### config.mk
export PLATFORM = ihp-sg13g2
export DESIGN_NAME = xdma_dsc_byp_issuer
export DESIGN_NICKNAME = d
export VERILOG_FILES = /design/src/rtl/xdma_dsc_byp_issuer.sv
export SDC_FILE = /design/constraint.sdc
export NUM_CORES = 1
export LEC_CHECK = 0
export BUFFER_PORTS_ARGS = -buffer_cell sg13g2_buf_2
export CORE_MARGIN = 20
export CORE_UTILIZATION = 60
export DETAILED_ROUTE_END_ITERATION = 8
export PLACE_DENSITY = 0.88
export SKIP_LAST_GASP = 1
export SLEW_MARGIN = 20
export SYNTH_ARGS = -nofsm -noshare
export SYNTH_HDL_FRONTEND = slang
export SYNTH_SLANG_ARGS = --single-unit
### constraint.sdc
create_clock -name axi_aclk -period 18.7 [get_ports axi_aclk]
set_clock_uncertainty 0.2 [all_clocks]
set_input_delay 3.74 -clock axi_aclk [delete_from_list [all_inputs] [get_ports axi_aclk]]
set_output_delay 3.74 -clock axi_aclk [all_outputs]
set_load 0.01 [all_outputs]
### src/rtl/xdma_dsc_byp_issuer.sv
// Splits software DMA requests into XDMA channel-0 descriptor-bypass descriptors,
// never letting a descriptor cross a MAX_CHUNK_BYTES boundary in host address space.
module xdma_dsc_byp_issuer #(
    parameter int unsigned MAX_CHUNK_BYTES = 4096,
    parameter logic [15:0] CTL_LAST        = 16'h0013,
    parameter logic [15:0] CTL_MID         = 16'h0000
) (
    input  logic        axi_aclk,
    input  logic        axi_areset,
    input  logic        req_valid,
    output logic        req_ready,
    input  logic        req_dir,
    input  logic [63:0] req_host_addr,
    input  logic [63:0] req_card_addr,
    input  logic [27:0] req_len,
    output logic        h2c_dsc_byp_load,
    input  logic        h2c_dsc_byp_ready,
    output logic [63:0] h2c_dsc_byp_src_addr,
    output logic [63:0] h2c_dsc_byp_dst_addr,
    output logic [27:0] h2c_dsc_byp_len,
    output logic [15:0] h2c_dsc_byp_ctl,
    output logic        c2h_dsc_byp_load,
    input  logic        c2h_dsc_byp_ready,
    output logic [63:0] c2h_dsc_byp_src_addr,
    output logic [63:0] c2h_dsc_byp_dst_addr,
    output logic [27:0] c2h_dsc_byp_len,
    output logic [15:0] c2h_dsc_byp_ctl,
    output logic        busy,
    output logic        done_valid,
    output logic        done_dir,
    output logic        err_zero_len
);

    localparam int unsigned OFF_W = (MAX_CHUNK_BYTES > 1) ? $clog2(MAX_CHUNK_BYTES) : 1;

    typedef enum logic [1:0] {IDLE, CALC, ISSUE} state_t;

    state_t      state, state_nxt;
    logic        dir;
    logic [63:0] host_addr;
    logic [63:0] card_addr;
    logic [27:0] remaining;
    logic [27:0] chunk;
    logic        last;

    logic [27:0] to_boundary;
    logic [27:0] chunk_c;
    logic        last_c;
    logic        accept;
    logic        req_take;

    // Bytes left before the host address reaches the next chunk boundary.
    assign to_boundary = 28'(MAX_CHUNK_BYTES) - 28'(host_addr[OFF_W-1:0]);
    assign chunk_c     = (remaining < to_boundary) ? remaining : to_boundary;
    assign last_c      = (remaining == chunk_c);

    assign req_ready = (state == IDLE);
    assign busy      = (state != IDLE);
    assign req_take  = req_ready && req_valid && (req_len != '0);

    // Loads are combinational from ready so each descriptor strobes exactly once.
    assign h2c_dsc_byp_load = (state == ISSUE) && !dir && h2c_dsc_byp_ready;
    assign c2h_dsc_byp_load = (state == ISSUE) &&  dir && c2h_dsc_byp_ready;
    assign accept           = h2c_dsc_byp_load || c2h_dsc_byp_load;

    always_ff @(posedge axi_aclk or posedge axi_areset) begin
        if (axi_areset) state <= IDLE;
        else            state <= state_nxt;
    end

    always_comb begin
        state_nxt = state;
        unique case (state)
            IDLE:    if (req_take) state_nxt = CALC;
            CALC:    state_nxt = ISSUE;
            ISSUE:   if (accept) state_nxt = last ? IDLE : CALC;
            default: state_nxt = IDLE;
        endcase
    end

    always_ff @(posedge axi_aclk or posedge axi_areset) begin
        if (axi_areset) begin
            dir                  <= 1'b0;
            host_addr            <= '0;
            card_addr            <= '0;
            remaining            <= '0;
            chunk                <= '0;
            last                 <= 1'b0;
            h2c_dsc_byp_src_addr <= '0;
            h2c_dsc_byp_dst_addr <= '0;
            h2c_dsc_byp_len      <= '0;
            h2c_dsc_byp_ctl      <= '0;
            c2h_dsc_byp_src_addr <= '0;
            c2h_dsc_byp_dst_addr <= '0;
            c2h_dsc_byp_len      <= '0;
            c2h_dsc_byp_ctl      <= '0;
            done_valid           <= 1'b0;
            done_dir             <= 1'b0;
            err_zero_len         <= 1'b0;
        end else begin
            done_valid   <= 1'b0;
            err_zero_len <= req_ready && req_valid && (req_len == '0);

            if (req_take) begin
                dir       <= req_dir;
                host_addr <= req_host_addr;
                card_addr <= req_card_addr;
                remaining <= req_len;
            end

            if (state == CALC) begin
                chunk <= chunk_c;
                last  <= last_c;
                if (!dir) begin
                    h2c_dsc_byp_src_addr <= host_addr;
                    h2c_dsc_byp_dst_addr <= card_addr;
                    h2c_dsc_byp_len      <= chunk_c;
                    h2c_dsc_byp_ctl      <= last_c ? CTL_LAST : CTL_MID;
                end else begin
                    c2h_dsc_byp_src_addr <= card_addr;
                    c2h_dsc_byp_dst_addr <= host_addr;
                    c2h_dsc_byp_len      <= chunk_c;
                    c2h_dsc_byp_ctl      <= last_c ? CTL_LAST : CTL_MID;
                end
            end

            if (accept) begin
                host_addr <= host_addr + 64'(chunk);
                card_addr <= card_addr + 64'(chunk);
                remaining <= remaining - chunk;
                if (last) begin
                    done_valid <= 1'b1;
                    done_dir   <= dir;
                end
            end
        end
    end

endmodule

# Word level (Yosys, flattened, before mapping)
# Index checks and enable logic that the tools add are counted.
# totals
out_inout_bits	351
reg_bits	535
word_cells	61
# op_classes
addsub	4
n_eq_ne	5
muxes	14
n_reduce_logical	18
n_lt_le_gt_ge	1
bitwise	1
# op_table
op	n
64-bit 2-to-1 mux	4
64-bit by 28-bit adder with 64-bit output	2
28-bit 2-to-1 mux	3
28-bit == test	1
28-bit logical NOT	1
28-bit less-than comparator	1
28-bit nonzero test	1
28-bit subtractor	1
13-bit by 12-bit subtractor with 14-bit output (first input constant)	1
2-bit AND reduction	4
1-bit logical AND	7
2-bit case mux with 3 select lines	1
5-bit 2-to-1 mux	1
2-bit 2-to-1 mux	2
2-bit nonzero test	2
1-bit 2-to-1 mux	3
2-bit by 1-bit == test with 1-bit output (second input constant)	1
2-bit == test (second input constant)	1
2-bit logical NOT	1
2-bit by 1-bit != test with 1-bit output (second input constant)	1
2-bit != test (second input constant)	1
1-bit logical NOT	1
1-bit logical OR	1
1-bit NOT	1

# Longest topological paths before layout
# Gate-level depths: netlist (run 1).
# depth
word_depth	6
mapped_depth	16
depth_no_buf	9

# Worst setup path before layout (run 1)
# No wires, ideal clock.
# synth_timing
path_kind	input port to output port
start	in h2c_dsc_byp_ready
end	out h2c_dsc_byp_load
arrival_time_ps	3909
path_stages	2
slack_ps	10851
path_buffers	0
cell_sequence	nand2b_1 > nor2_1
# synth_via
elab_chain_len	1
# synth_rtl
element	line	rtl
start: declaration	17	input logic h2c_dsc_byp_ready,
1-bit logical AND	62	assign h2c_dsc_byp_load = (state == ISSUE) && !dir && h2c_dsc_byp_ready;
end: declaration	16	output logic h2c_dsc_byp_load,
# Every way passes these cells.

# Worst setup path in the final report (run 1)
# layout_timing
start	in c2h_dsc_byp_ready
end	out c2h_dsc_byp_load
# layout_via
elab_chain_len	1
# layout_rtl
element	line	rtl
start: declaration	23	input logic c2h_dsc_byp_ready,
1-bit logical AND	63	assign c2h_dsc_byp_load = (state == ISSUE) && dir && c2h_dsc_byp_ready;
end: declaration	22	output logic c2h_dsc_byp_load,
# Every way passes these cells.

==> flow_metrics.env, run 1 <==
export IMPL_violations="fanout limit"
export IMPL_fillers=2986
export IMPL_cp_max_fo=3
export IMPL_grt_pass1_vias=21400
export IMPL_synth_area_top_cells="dfrbpq_1, mux2_1, o21ai_1"
export IMPL_grt_max_degree=17
export IMPL_drc=0
export IMPL_yosys_warnings=1
export IMPL_finalNetCount=3299
export IMPL_cts_buffers=75
export IMPL_syn_inst=2663
export IMPL_totalWireLength_um=116000
export IMPL_tns_ps=0
export IMPL_ir_worst_vdd_mv=1.75
export IMPL_port_buffers=456
export IMPL_hold_slack_ps=81.8
export IMPL_die_h_um=312
export IMPL_gp_congestion=0.608
export IMPL_drive_gt1_share_pct=17.9
export IMPL_rsz0062_at_grt="false"
export IMPL_critical_path_class="input port to output port"
export IMPL_synth_ff_latch_count=460
export IMPL_initial_utilization_pct=60.9
export IMPL_final_area_mm2=0.0514
export IMPL_maxCapViolCount=0
export IMPL_drv_fanout=1
export IMPL_antenna_found_initial=0
export IMPL_power_mw=4.62
export IMPL_cp_data_arrival_time_ps=4120
export IMPL_rows=71
export IMPL_syn_area_mm2=0.0444
export IMPL_tightest_slew_ps=721
export IMPL_timing_fmax_mhz=124
export IMPL_coreArea_mm2=0.0729
export IMPL_finalMaxSlewViolations=0
export IMPL_start_kind="input port"
export IMPL_ctsRootBufferMaster="buf_8"
export IMPL_cts_hold_buf=0
export IMPL_vias_per_cell=7.22
export IMPL_synth_distinct_cells=36
export IMPL_finalHoldViolCount=0
export IMPL_cts_setup_buffers=0
export IMPL_postRouteAntennaNets=0
export IMPL_wire_per_inst_um=36.9
export IMPL_cts_reportedPaths_clkPinSlew_ps=20
export IMPL_metal2_length_um=57800
export IMPL_cts_resized=0
export IMPL_routed_wl_metal4_um=10100
export IMPL_setup_viol=0
export IMPL_grt_total_usage_pct=14.9
export IMPL_critPathCaptureType="output port"
export IMPL_fin_crit_sh_pct=43.1
export IMPL_hold_path_class="flip-flop to flip-flop"
export IMPL_areaGrowthSynthToFinish_pct=15.7
export IMPL_cts_tree="done"
export IMPL_htreeDepth=4
export IMPL_clockBufferDepth=3
export IMPL_placed_cell_area_mm2=0.0477
export IMPL_die_area_mm2=0.0973
export IMPL_status="finished with violations"
export IMPL_grt_pass1_wl_um=170000
export IMPL_cp_required_ps=14760
export IMPL_power_leakage_nw=1780
export IMPL_globalRouteOverflowTotal=0
export IMPL_dieWidth_um=312
export IMPL_ios=513
export IMPL_clock_latency_ps=410
export IMPL_drt_first_pass_iters=5
export IMPL_power_density_mw_per_mm2=90.0
export IMPL_dr_wl_metal3_um=47800
export IMPL_yosysTopAreaCell="dfrbpq_1"
export IMPL_taps=0
export IMPL_syn_avg_cell_area_um2=16.7
export IMPL_clock_sinks=460
export IMPL_vias=22700
export IMPL_hpwl_um=88400
export IMPL_synth_top_area_share_pct=50.8
export IMPL_diodes=0
export IMPL_yosysSeqAreaShare_pct=50.8
export IMPL_slew_headroom_pct=71.3
export IMPL_min_period_ps=8060
export IMPL_drt_iter0_markers=1854
layout make-up:
cell class                      instances  area [um^2]  share of cell area (%)
Clock buffer                           81         3650                    7.11
Timing Repair Buffer                  735         6160                    12.0
Multi-Input combinational cell       1674        17900                    34.8
Sequential cell                       460        22500                    43.9
Clock inverter                          1         10.9                  0.0212
Inverter                              135          735                    1.43
Tie cell                               56          406                   0.791
per-stage QoR:
stage | cells | setup WS (ps) | utilization (%)
after floorplan | 2718 | 6820 | -
after global placement | 3060 | 10700 | 65.4
after detailed placement | 3060 | 10660 | 65.4
after CTS | 3142 | 10650 | 70.4
after global routing | 3142 | 10630 | 70.4
final | 3142 | 10640 | 70.4
layer usage:
layer	track usage, %	part of all wire, %
Metal3	21.7	41
Metal5	0	0.19
Metal2	38.6	50
Metal4	1.40	8.7
power by group:
part,internal [mW],switching [mW],total (mW)
registers,1.96,0.266,2.23
logic,0.605,0.852,1.46
clock network,0.626,0.314,0.941
registers in the layout (all words and copies together), names as in the netlist, 28 cells and up:
| name | cells |
|---|---|
| c2h_dsc_byp_dst_addr | 64 |
| c2h_dsc_byp_src_addr | 64 |
| card_addr | 64 |
| h2c_dsc_byp_dst_addr | 64 |
| h2c_dsc_byp_src_addr | 64 |
| host_addr | 64 |
| remaining | 28 |
cells in the final DEF, fill, tap and decap left out, types with 23 or more instances in the layout:
cell type / count
a22oi_1: 51
buf_2: 456
nor2_1: 162
and2_1: 65
buf_1: 279
nand2b_1: 39
nand2_1: 256
dfrbpq_1: 460
mux2_1: 204
inv_1: 135
or2_1: 26
nand3_1: 83
nor4_1: 40
nand4_1: 43
a221oi_1: 79
tielo: 56
nor3_1: 76
xnor2_1: 35
a21o_1: 23
buf_16: 80
a21oi_1: 101
o21ai_1: 267
final timing paths:
kind	from	to	slack, ps	cells past startpoint
setup / recovery	c2h_dsc_byp_ready	c2h_dsc_byp_load	10640	4
hold / removal	c2h_dsc_byp_len[3]$_DFFE_PP0P_	c2h_dsc_byp_len[3]$_DFFE_PP0P_	80	2
setup reg to reg	host_addr[4]$_DFFE_PP0P_	h2c_dsc_byp_len[3]$_DFFE_PP0P_	15180	10
hold reg to reg	c2h_dsc_byp_len[3]$_DFFE_PP0P_	c2h_dsc_byp_len[3]$_DFFE_PP0P_	80	2
max in group asynchronous	axi_areset	c2h_dsc_byp_dst_addr[43]$_DFFE_PP0P_	13060	9
min in group asynchronous	axi_areset	remaining[26]$_DFFE_PP0P_	3470	2
logic make-up (layout without fill, tap and decap cells):
group | after synthesis | after routing | synth area share, %
xor+xnor | 42 | 42 | 1.37
other cells | 1 | 56 | 0.0164
mux | 210 | 210 | 8.61
compound gates | 523 | 523 | 12.1
flops | 460 | 460 | 50.8
simple gates | 899 | 899 | 18.2
buf+inv | 528 | 952 | 8.99
cells in the mapped netlist:
master      n
nand3_1    83
tielo       1
a21oi_1   101
or3_1      13
and3_1     22
nand4_1    43
or4_1       7
buf_1     306
dfrbpq_1  460
xnor2_1    35
xor2_1      7
nor4_1     40
buf_8       9
and4_1     22
buf_4      21
nor3_2      1
a21oi_2     2
or2_1      26
a21o_1     23
nand2b_1   39
nor2b_2     1
buf_2      57
nor3_1     76
nor2_1    162
nor2b_1    15
mux2_1    204
mux2_2      6
nor4_2     13
o21ai_1   267
nand3b_1   14
nand2_2     1
a221oi_1   79
inv_1     135
and2_1     65
a22oi_1    51
nand2_1   256
critical path, cell delays in order:
cell and delay (ps):
buf_2 50, nand2_1 90, nor2_1 110, buf_2 130
Power figures use the tool's default switching activity.
==> run 2: changes to the inputs <==
--- a/config.mk
+++ b/config.mk
@@ -7,9 +7,9 @@
 export LEC_CHECK = 0
 export BUFFER_PORTS_ARGS = -buffer_cell sg13g2_buf_2
 export CORE_MARGIN = 20
-export CORE_UTILIZATION = 60
+export CORE_UTILIZATION = 56
 export DETAILED_ROUTE_END_ITERATION = 8
-export PLACE_DENSITY = 0.88
+export PLACE_DENSITY = 0.83
 export SKIP_LAST_GASP = 1
 export SLEW_MARGIN = 20
 export SYNTH_ARGS = -nofsm -noshare
==> constraint.sdc (replaced) <==
create_clock -name axi_aclk -period 7.8 [get_ports axi_aclk]
set_clock_uncertainty 0.2 [all_clocks]
set_input_delay 1.56 -clock axi_aclk [delete_from_list [all_inputs] [get_ports axi_aclk]]
set_output_delay 1.56 -clock axi_aclk [all_outputs]
set_load 0.01 [all_outputs]
==> flow_metrics.env, run 2 (synthesis results as in run 1) <==
export IMPL_grt_total_usage_pct=13.8
export IMPL_r2r_cells=10
export IMPL_timing_fmax_mhz=256
export IMPL_min_period_ps=3910
export IMPL_cp_required_ps=7790
export IMPL_cts_reportedPaths_clkPinSlew_ps=20
export IMPL_cts_tree="done"
export IMPL_slowest_stage="nand4_1"
export IMPL_r2r_start="host_addr[6]$_DFFE_PP0P_"
export IMPL_maxCapViolCount=0
export IMPL_initial_utilization_pct=57.2
export IMPL_status="finished with violations"
export IMPL_min_path_cells=2
export IMPL_drt_iter0_markers=1600
export IMPL_fin_crit_sh_pct=50.2
export IMPL_min_delay_start="c2h_dsc_byp_len[6]$_DFFE_PP0P_"
export IMPL_antenna_found_initial=0
export IMPL_grt_max_degree=17
export IMPL_ios=513
export IMPL_drv_fanout=1
export IMPL_fillers=3490
export IMPL_tightest_slew_ps=748
export IMPL_clock_sinks=460
export IMPL_cts_resized=0
export IMPL_cp_max_fo=8
export IMPL_drive_gt1_share_pct=17.9
export IMPL_globalRouteOverflowTotal=0
export IMPL_tns_ps=0
export IMPL_regArea_mm2=0.0225
export IMPL_dp_slack_ps=3650
export IMPL_totalWireLength_um=114000
export IMPL_dieWidth_um=322
export IMPL_gp_congestion=0.581
export IMPL_grt_pass1_wl_um=166000
export IMPL_cp_startpoint="req_len[17]"
export IMPL_postRouteAntennaNets=0
export IMPL_placedCellCount=3061
export IMPL_vias=22000
export IMPL_setup_ws_ps=3890
export IMPL_cts_setup_buffers=0
export IMPL_finalNetCount=3300
export IMPL_power_density_mw_per_mm2=215
export IMPL_htreeDepth=4
export IMPL_vias_per_cell=7.01
export IMPL_cp_data_arrival_time_ps=3900
export IMPL_power_leakage_nw=2040
export IMPL_die_h_um=322
export IMPL_final_common_cell="dfrbpq_1"
export IMPL_areaGrowthSynthToFinish_pct=15.8
export IMPL_multi_input_area_mm2=0.0179
export IMPL_critical_path_class="input port to flip-flop"
export IMPL_critPathCaptureType="flip-flop"
export IMPL_finalMaxSlewViolations=0
export IMPL_rsz0062_at_grt="false"
export IMPL_diodes=0
export IMPL_ctsRootBufferMaster="buf_16"
export IMPL_slowest_delay_ps=320
export IMPL_slew_headroom_pct=70.2
export IMPL_setup_viol=0
export IMPL_wire_per_inst_um=36.1
export IMPL_die_area_mm2=0.103
export IMPL_rows=73
export IMPL_finalHoldViolCount=0
export IMPL_power_mw=11.1
export IMPL_crit_top_cell="buf_1"
export IMPL_grt_pass1_vias=21300
export IMPL_violations="fanout limit"
export IMPL_mostFrequentLayoutCells="dfrbpq_1, buf_2, buf_1, o21ai_1, nand2_1"
export IMPL_port_buffers=456
export IMPL_cts_buffers=75
export IMPL_hpwl_um=89200
export IMPL_drc=0
export IMPL_path_cells="buf_2, nor4_1, nand4_1, nor2_1, nor2_1, buf_1, buf_1, buf_1, buf_1, buf_1, buf_1, nor2_1, o21ai_1, nand3_1"
export IMPL_clockBufferDepth=3
export IMPL_coreArea_mm2=0.0776
export IMPL_cts_hold_buf=0
export IMPL_start_kind="input port"
export IMPL_hold_path_class="flip-flop to flip-flop"
export IMPL_stdcell_count=3143
export IMPL_taps=0
export IMPL_drt_first_pass_iters=5
export IMPL_clock_latency_ps=320
export IMPL_ir_worst_vdd_mv=6.20
run 2: report_power, final:
group / switching (mW) / internal (mW)
Sequential: 0.636 / 4.70
Combinational: 2.01 / 1.45
Clock: 0.748 / 1.51
run 2: worst max-delay path: cells and delay by family:
kind | cells | cell delay, ps
buf+inv | 7 | 1180
compound gates | 1 | 80
simple gates | 6 | 1070
run 2: area by class of cell:
type	instances	share of cell area (%)
Clock buffer	81	7.15
Clock inverter	1	0.0212
Inverter	135	1.43
Multi-Input combinational cell	1674	34.7
Sequential cell	460	43.9
Tie cell	56	0.791
Timing Repair Buffer	736	12.0
run 2: stage by stage:
step                      area (um^2)  hold WS [ps]  util, %
after floorplan                 44800          65.7        -
after global placement          47700          72.5     61.5
after detailed placement        47700          75.7     61.5
after CTS                       51400          82.6     66.2
after global routing            51400          91.6     66.2
final                           51400          81.9     66.2
run 2: final timing paths:
check                                                       to  slack, ps
max                                  card_addr[37]$_DFFE_PP0P_       3890
min                             c2h_dsc_byp_len[6]$_DFFE_PP0P_         80
max reg2reg                     h2c_dsc_byp_len[4]$_DFFE_PP0P_       4380
min reg2reg                     c2h_dsc_byp_len[6]$_DFFE_PP0P_         80
max in group asynchronous            host_addr[43]$_DFFE_PP0P_       4340
min in group asynchronous  h2c_dsc_byp_dst_addr[5]$_DFFE_PP0P_       1340
run 2: metal layers:
metal	vias up	track usage (%)	wire, um
Metal5	-	0.0763	259
Metal4	21	0.993	7730
Metal3	1147	21.1	49100
Metal2	10500	34.5	56400
Metal1	10300	-	-
==> run 3: changes to the inputs <==
--- a/config.mk
+++ b/config.mk
@@ -7,9 +7,9 @@
 export LEC_CHECK = 0
 export BUFFER_PORTS_ARGS = -buffer_cell sg13g2_buf_2
 export CORE_MARGIN = 20
-export CORE_UTILIZATION = 56
+export CORE_UTILIZATION = 50
 export DETAILED_ROUTE_END_ITERATION = 8
-export PLACE_DENSITY = 0.83
+export PLACE_DENSITY = 0.78
 export SKIP_LAST_GASP = 1
 export SLEW_MARGIN = 20
 export SYNTH_ARGS = -nofsm -noshare
==> constraint.sdc (replaced) <==
create_clock -name axi_aclk -period 3.2 [get_ports axi_aclk]
set_clock_uncertainty 0.2 [all_clocks]
set_input_delay 0.64 -clock axi_aclk [delete_from_list [all_inputs] [get_ports axi_aclk]]
set_output_delay 0.64 -clock axi_aclk [all_outputs]
set_load 0.01 [all_outputs]
==> flow_metrics.env, run 3 (synthesis results as in run 1) <==
export IMPL_power_leakage_nw=2640
export IMPL_maxCapViolCount=0
export IMPL_cp_depth=9
export IMPL_hold_slack_ps=82.7
export IMPL_finalHoldViolCount=0
export IMPL_reg2reg_setup_slack_ps=360
export IMPL_crit_buf_inv=1
export IMPL_finalMaxSlewViolations=0
export IMPL_hold_path_class="flip-flop to flip-flop"
export IMPL_clock_latency_ps=320
export IMPL_clockBufferDepth=3
export IMPL_vias_per_cell=6.83
export IMPL_top_layer="Metal5"
export IMPL_die_h_um=338
export IMPL_clock_power_share_pct=20.4
export IMPL_path_delay_family="simple AND/OR/NAND/NOR gates"
export IMPL_coreArea_mm2=0.0877
export IMPL_finalNetCount=3341
export IMPL_routed_wl_metal4_um=6680
export IMPL_seqPwrFrac_pct=48.2
export IMPL_slowest_delay_ps=600
export IMPL_final_util_pct=59.0
export IMPL_grt_pass1_vias=21400
export IMPL_power_density_mw_per_mm2=520
export IMPL_dieWidth_um=338
export IMPL_p_sw_mw=8.19
export IMPL_critPathCaptureType="flip-flop"
export IMPL_drv_fanout=1
export IMPL_metal2_length_um=57200
export IMPL_rows=78
export IMPL_cts_buffers=75
export IMPL_drt_first_pass_iters=5
export IMPL_vias=21700
export IMPL_r2r_start="chunk[2]$_DFFE_PP0P_"
export IMPL_status="finished with violations"
export IMPL_cts_tree="done"
export IMPL_diodes=0
export IMPL_htreeDepth=4
export IMPL_globalRouteOverflowTotal=0
export IMPL_dr_wl_metal3_um=49700
export IMPL_slew_headroom_pct=74.4
export IMPL_final_common_cell="buf_2"
export IMPL_r2r_cells=9
export IMPL_cts_resized=0
export IMPL_grt_pass1_wl_um=165000
export IMPL_ctsRootBufferMaster="buf_16"
export IMPL_fin_crit_sh_pct=88.6
export IMPL_postRouteAntennaNets=0
export IMPL_die_area_mm2=0.114
export IMPL_worst_r2r_endpoint="card_addr[20]$_DFFE_PP0P_"
export IMPL_fillers=4384
export IMPL_areaGrowthSynthToFinish_pct=16.6
export IMPL_grt_total_usage_pct=12.5
export IMPL_cp_max_fo=8
export IMPL_cp_data_arrival_time_ps=2810
export IMPL_ios=513
export IMPL_drt_iter0_markers=1629
export IMPL_port_buffers=456
export IMPL_violations="fanout limit"
export IMPL_cts_hold_buf=0
export IMPL_clock_sinks=460
export IMPL_cts_reportedPaths_clkPinSlew_ps=20
export IMPL_drive_gt1_share_pct=18.3
export IMPL_wire_per_inst_um=35.8
export IMPL_antenna_found_initial=0
export IMPL_internal_power_mw=18.7
export IMPL_cts_setup_buffers=0
export IMPL_critical_path_class="flip-flop to flip-flop"
export IMPL_totalWireLength_um=114000
export IMPL_cp_endpoint="card_addr[20]$_DFFE_PP0P_"
export IMPL_drc=0
export IMPL_ir_worst_vdd_mv=4.97
export IMPL_hpwl_um=91800
export IMPL_cp_startpoint="chunk[2]$_DFFE_PP0P_"
export IMPL_start_kind="flip-flop"
export IMPL_cp_required_ps=3170
export IMPL_initial_utilization_pct=50.6
export IMPL_grt_max_degree=17
export IMPL_p_sw_share_pct=30.4
export IMPL_rsz0062_at_grt="false"
export IMPL_mostFrequentLayoutCells="buf_2, dfrbpq_1, buf_1, o21ai_1, nand2_1"
export IMPL_min_period_ps=2840
export IMPL_timing_fmax_mhz=353
export IMPL_setup_viol=0
export IMPL_tightest_slew_ps=642
export IMPL_slowest_stage="nor3_1"
export IMPL_pwr_share_comb_pct=31.4
export IMPL_tns_ps=0
export IMPL_taps=0
export IMPL_path_cells="buf_1, a221oi_1, o21ai_1, nand4_1, a21oi_2, o21ai_1, nor3_1, nand3_1, a221oi_1"
export IMPL_gp_congestion=0.573
-- run 3: worst min-delay path by stage --
stage,slack [ps],startpoint,end,depth (start not counted)
after floorplan,70,card_addr[47]$_DFFE_PP0P_,card_addr[47]$_DFFE_PP0P_,2
after global placement,70,c2h_dsc_byp_len[2]$_DFFE_PP0P_,c2h_dsc_byp_len[2]$_DFFE_PP0P_,2
after detailed placement,80,h2c_dsc_byp_src_addr[13]$_DFFE_PP0P_,h2c_dsc_byp_src_addr[13]$_DFFE_PP0P_,2
after CTS,80,c2h_dsc_byp_len[2]$_DFFE_PP0P_,c2h_dsc_byp_len[2]$_DFFE_PP0P_,2
after global routing,90,c2h_dsc_byp_dst_addr[42]$_DFFE_PP0P_,c2h_dsc_byp_dst_addr[42]$_DFFE_PP0P_,2
final,80,c2h_dsc_byp_len[2]$_DFFE_PP0P_,c2h_dsc_byp_len[2]$_DFFE_PP0P_,2
-- run 3: area by class of cell --
class / count / area (um^2) / share of cell area [%]
multi-input cells: 1674 / 17900 / 34.5
tie cells: 56 / 406 / 0.785
flip-flops and latches: 460 / 22500 / 43.5
inverters: 135 / 740 / 1.43
clock buffers: 81 / 3670 / 7.10
clock inverters: 1 / 10.9 / 0.0210
repair buffers: 777 / 6530 / 12.6
-- run 3: metrics by stage --
step	cells	power (mW)	cell area (um^2)	worst slack, ps
6_report	3184	26.9	51800	365
5_1_grt	3184	28.1	51800	147
4_1_cts	3184	26.8	51800	380
3_5_place_dp	3102	21.3	48100	363
3_3_place_gp	3102	20.9	48100	406
2_1_floorplan	2718	18.3	44800	174
-- run 3: routing by layer --
metal | GRT usage [%] | vias to the layer above
Metal2 | 30.8 | 10400
Metal1 | - | 10400
Metal4 | 0.906 | 21
Metal5 | 0.115 | -
Metal3 | 19.3 | 952
-- run 3: worst reg2reg max path: cells and delay by family (launching register included) --
kind,cells,stage delay [ps]
and+or+nand+nor,3,1030
DFF,1,280
AOI/OAI and AO/OA,5,980
buffers and inverters,1,200
-- run 3: power groups by stage --
stage / Combinational (mW) / Clock [mW] / Sequential [mW]
2_1_floorplan: 5.80 / 0 / 12.5
3_3_place_gp: 8.05 / 0 / 12.9
3_5_place_dp: 8.34 / 0 / 13.0
4_1_cts: 8.41 / 5.49 / 12.9
5_1_grt: 9.21 / 5.69 / 13.2
6_report: 8.45 / 5.48 / 13.0
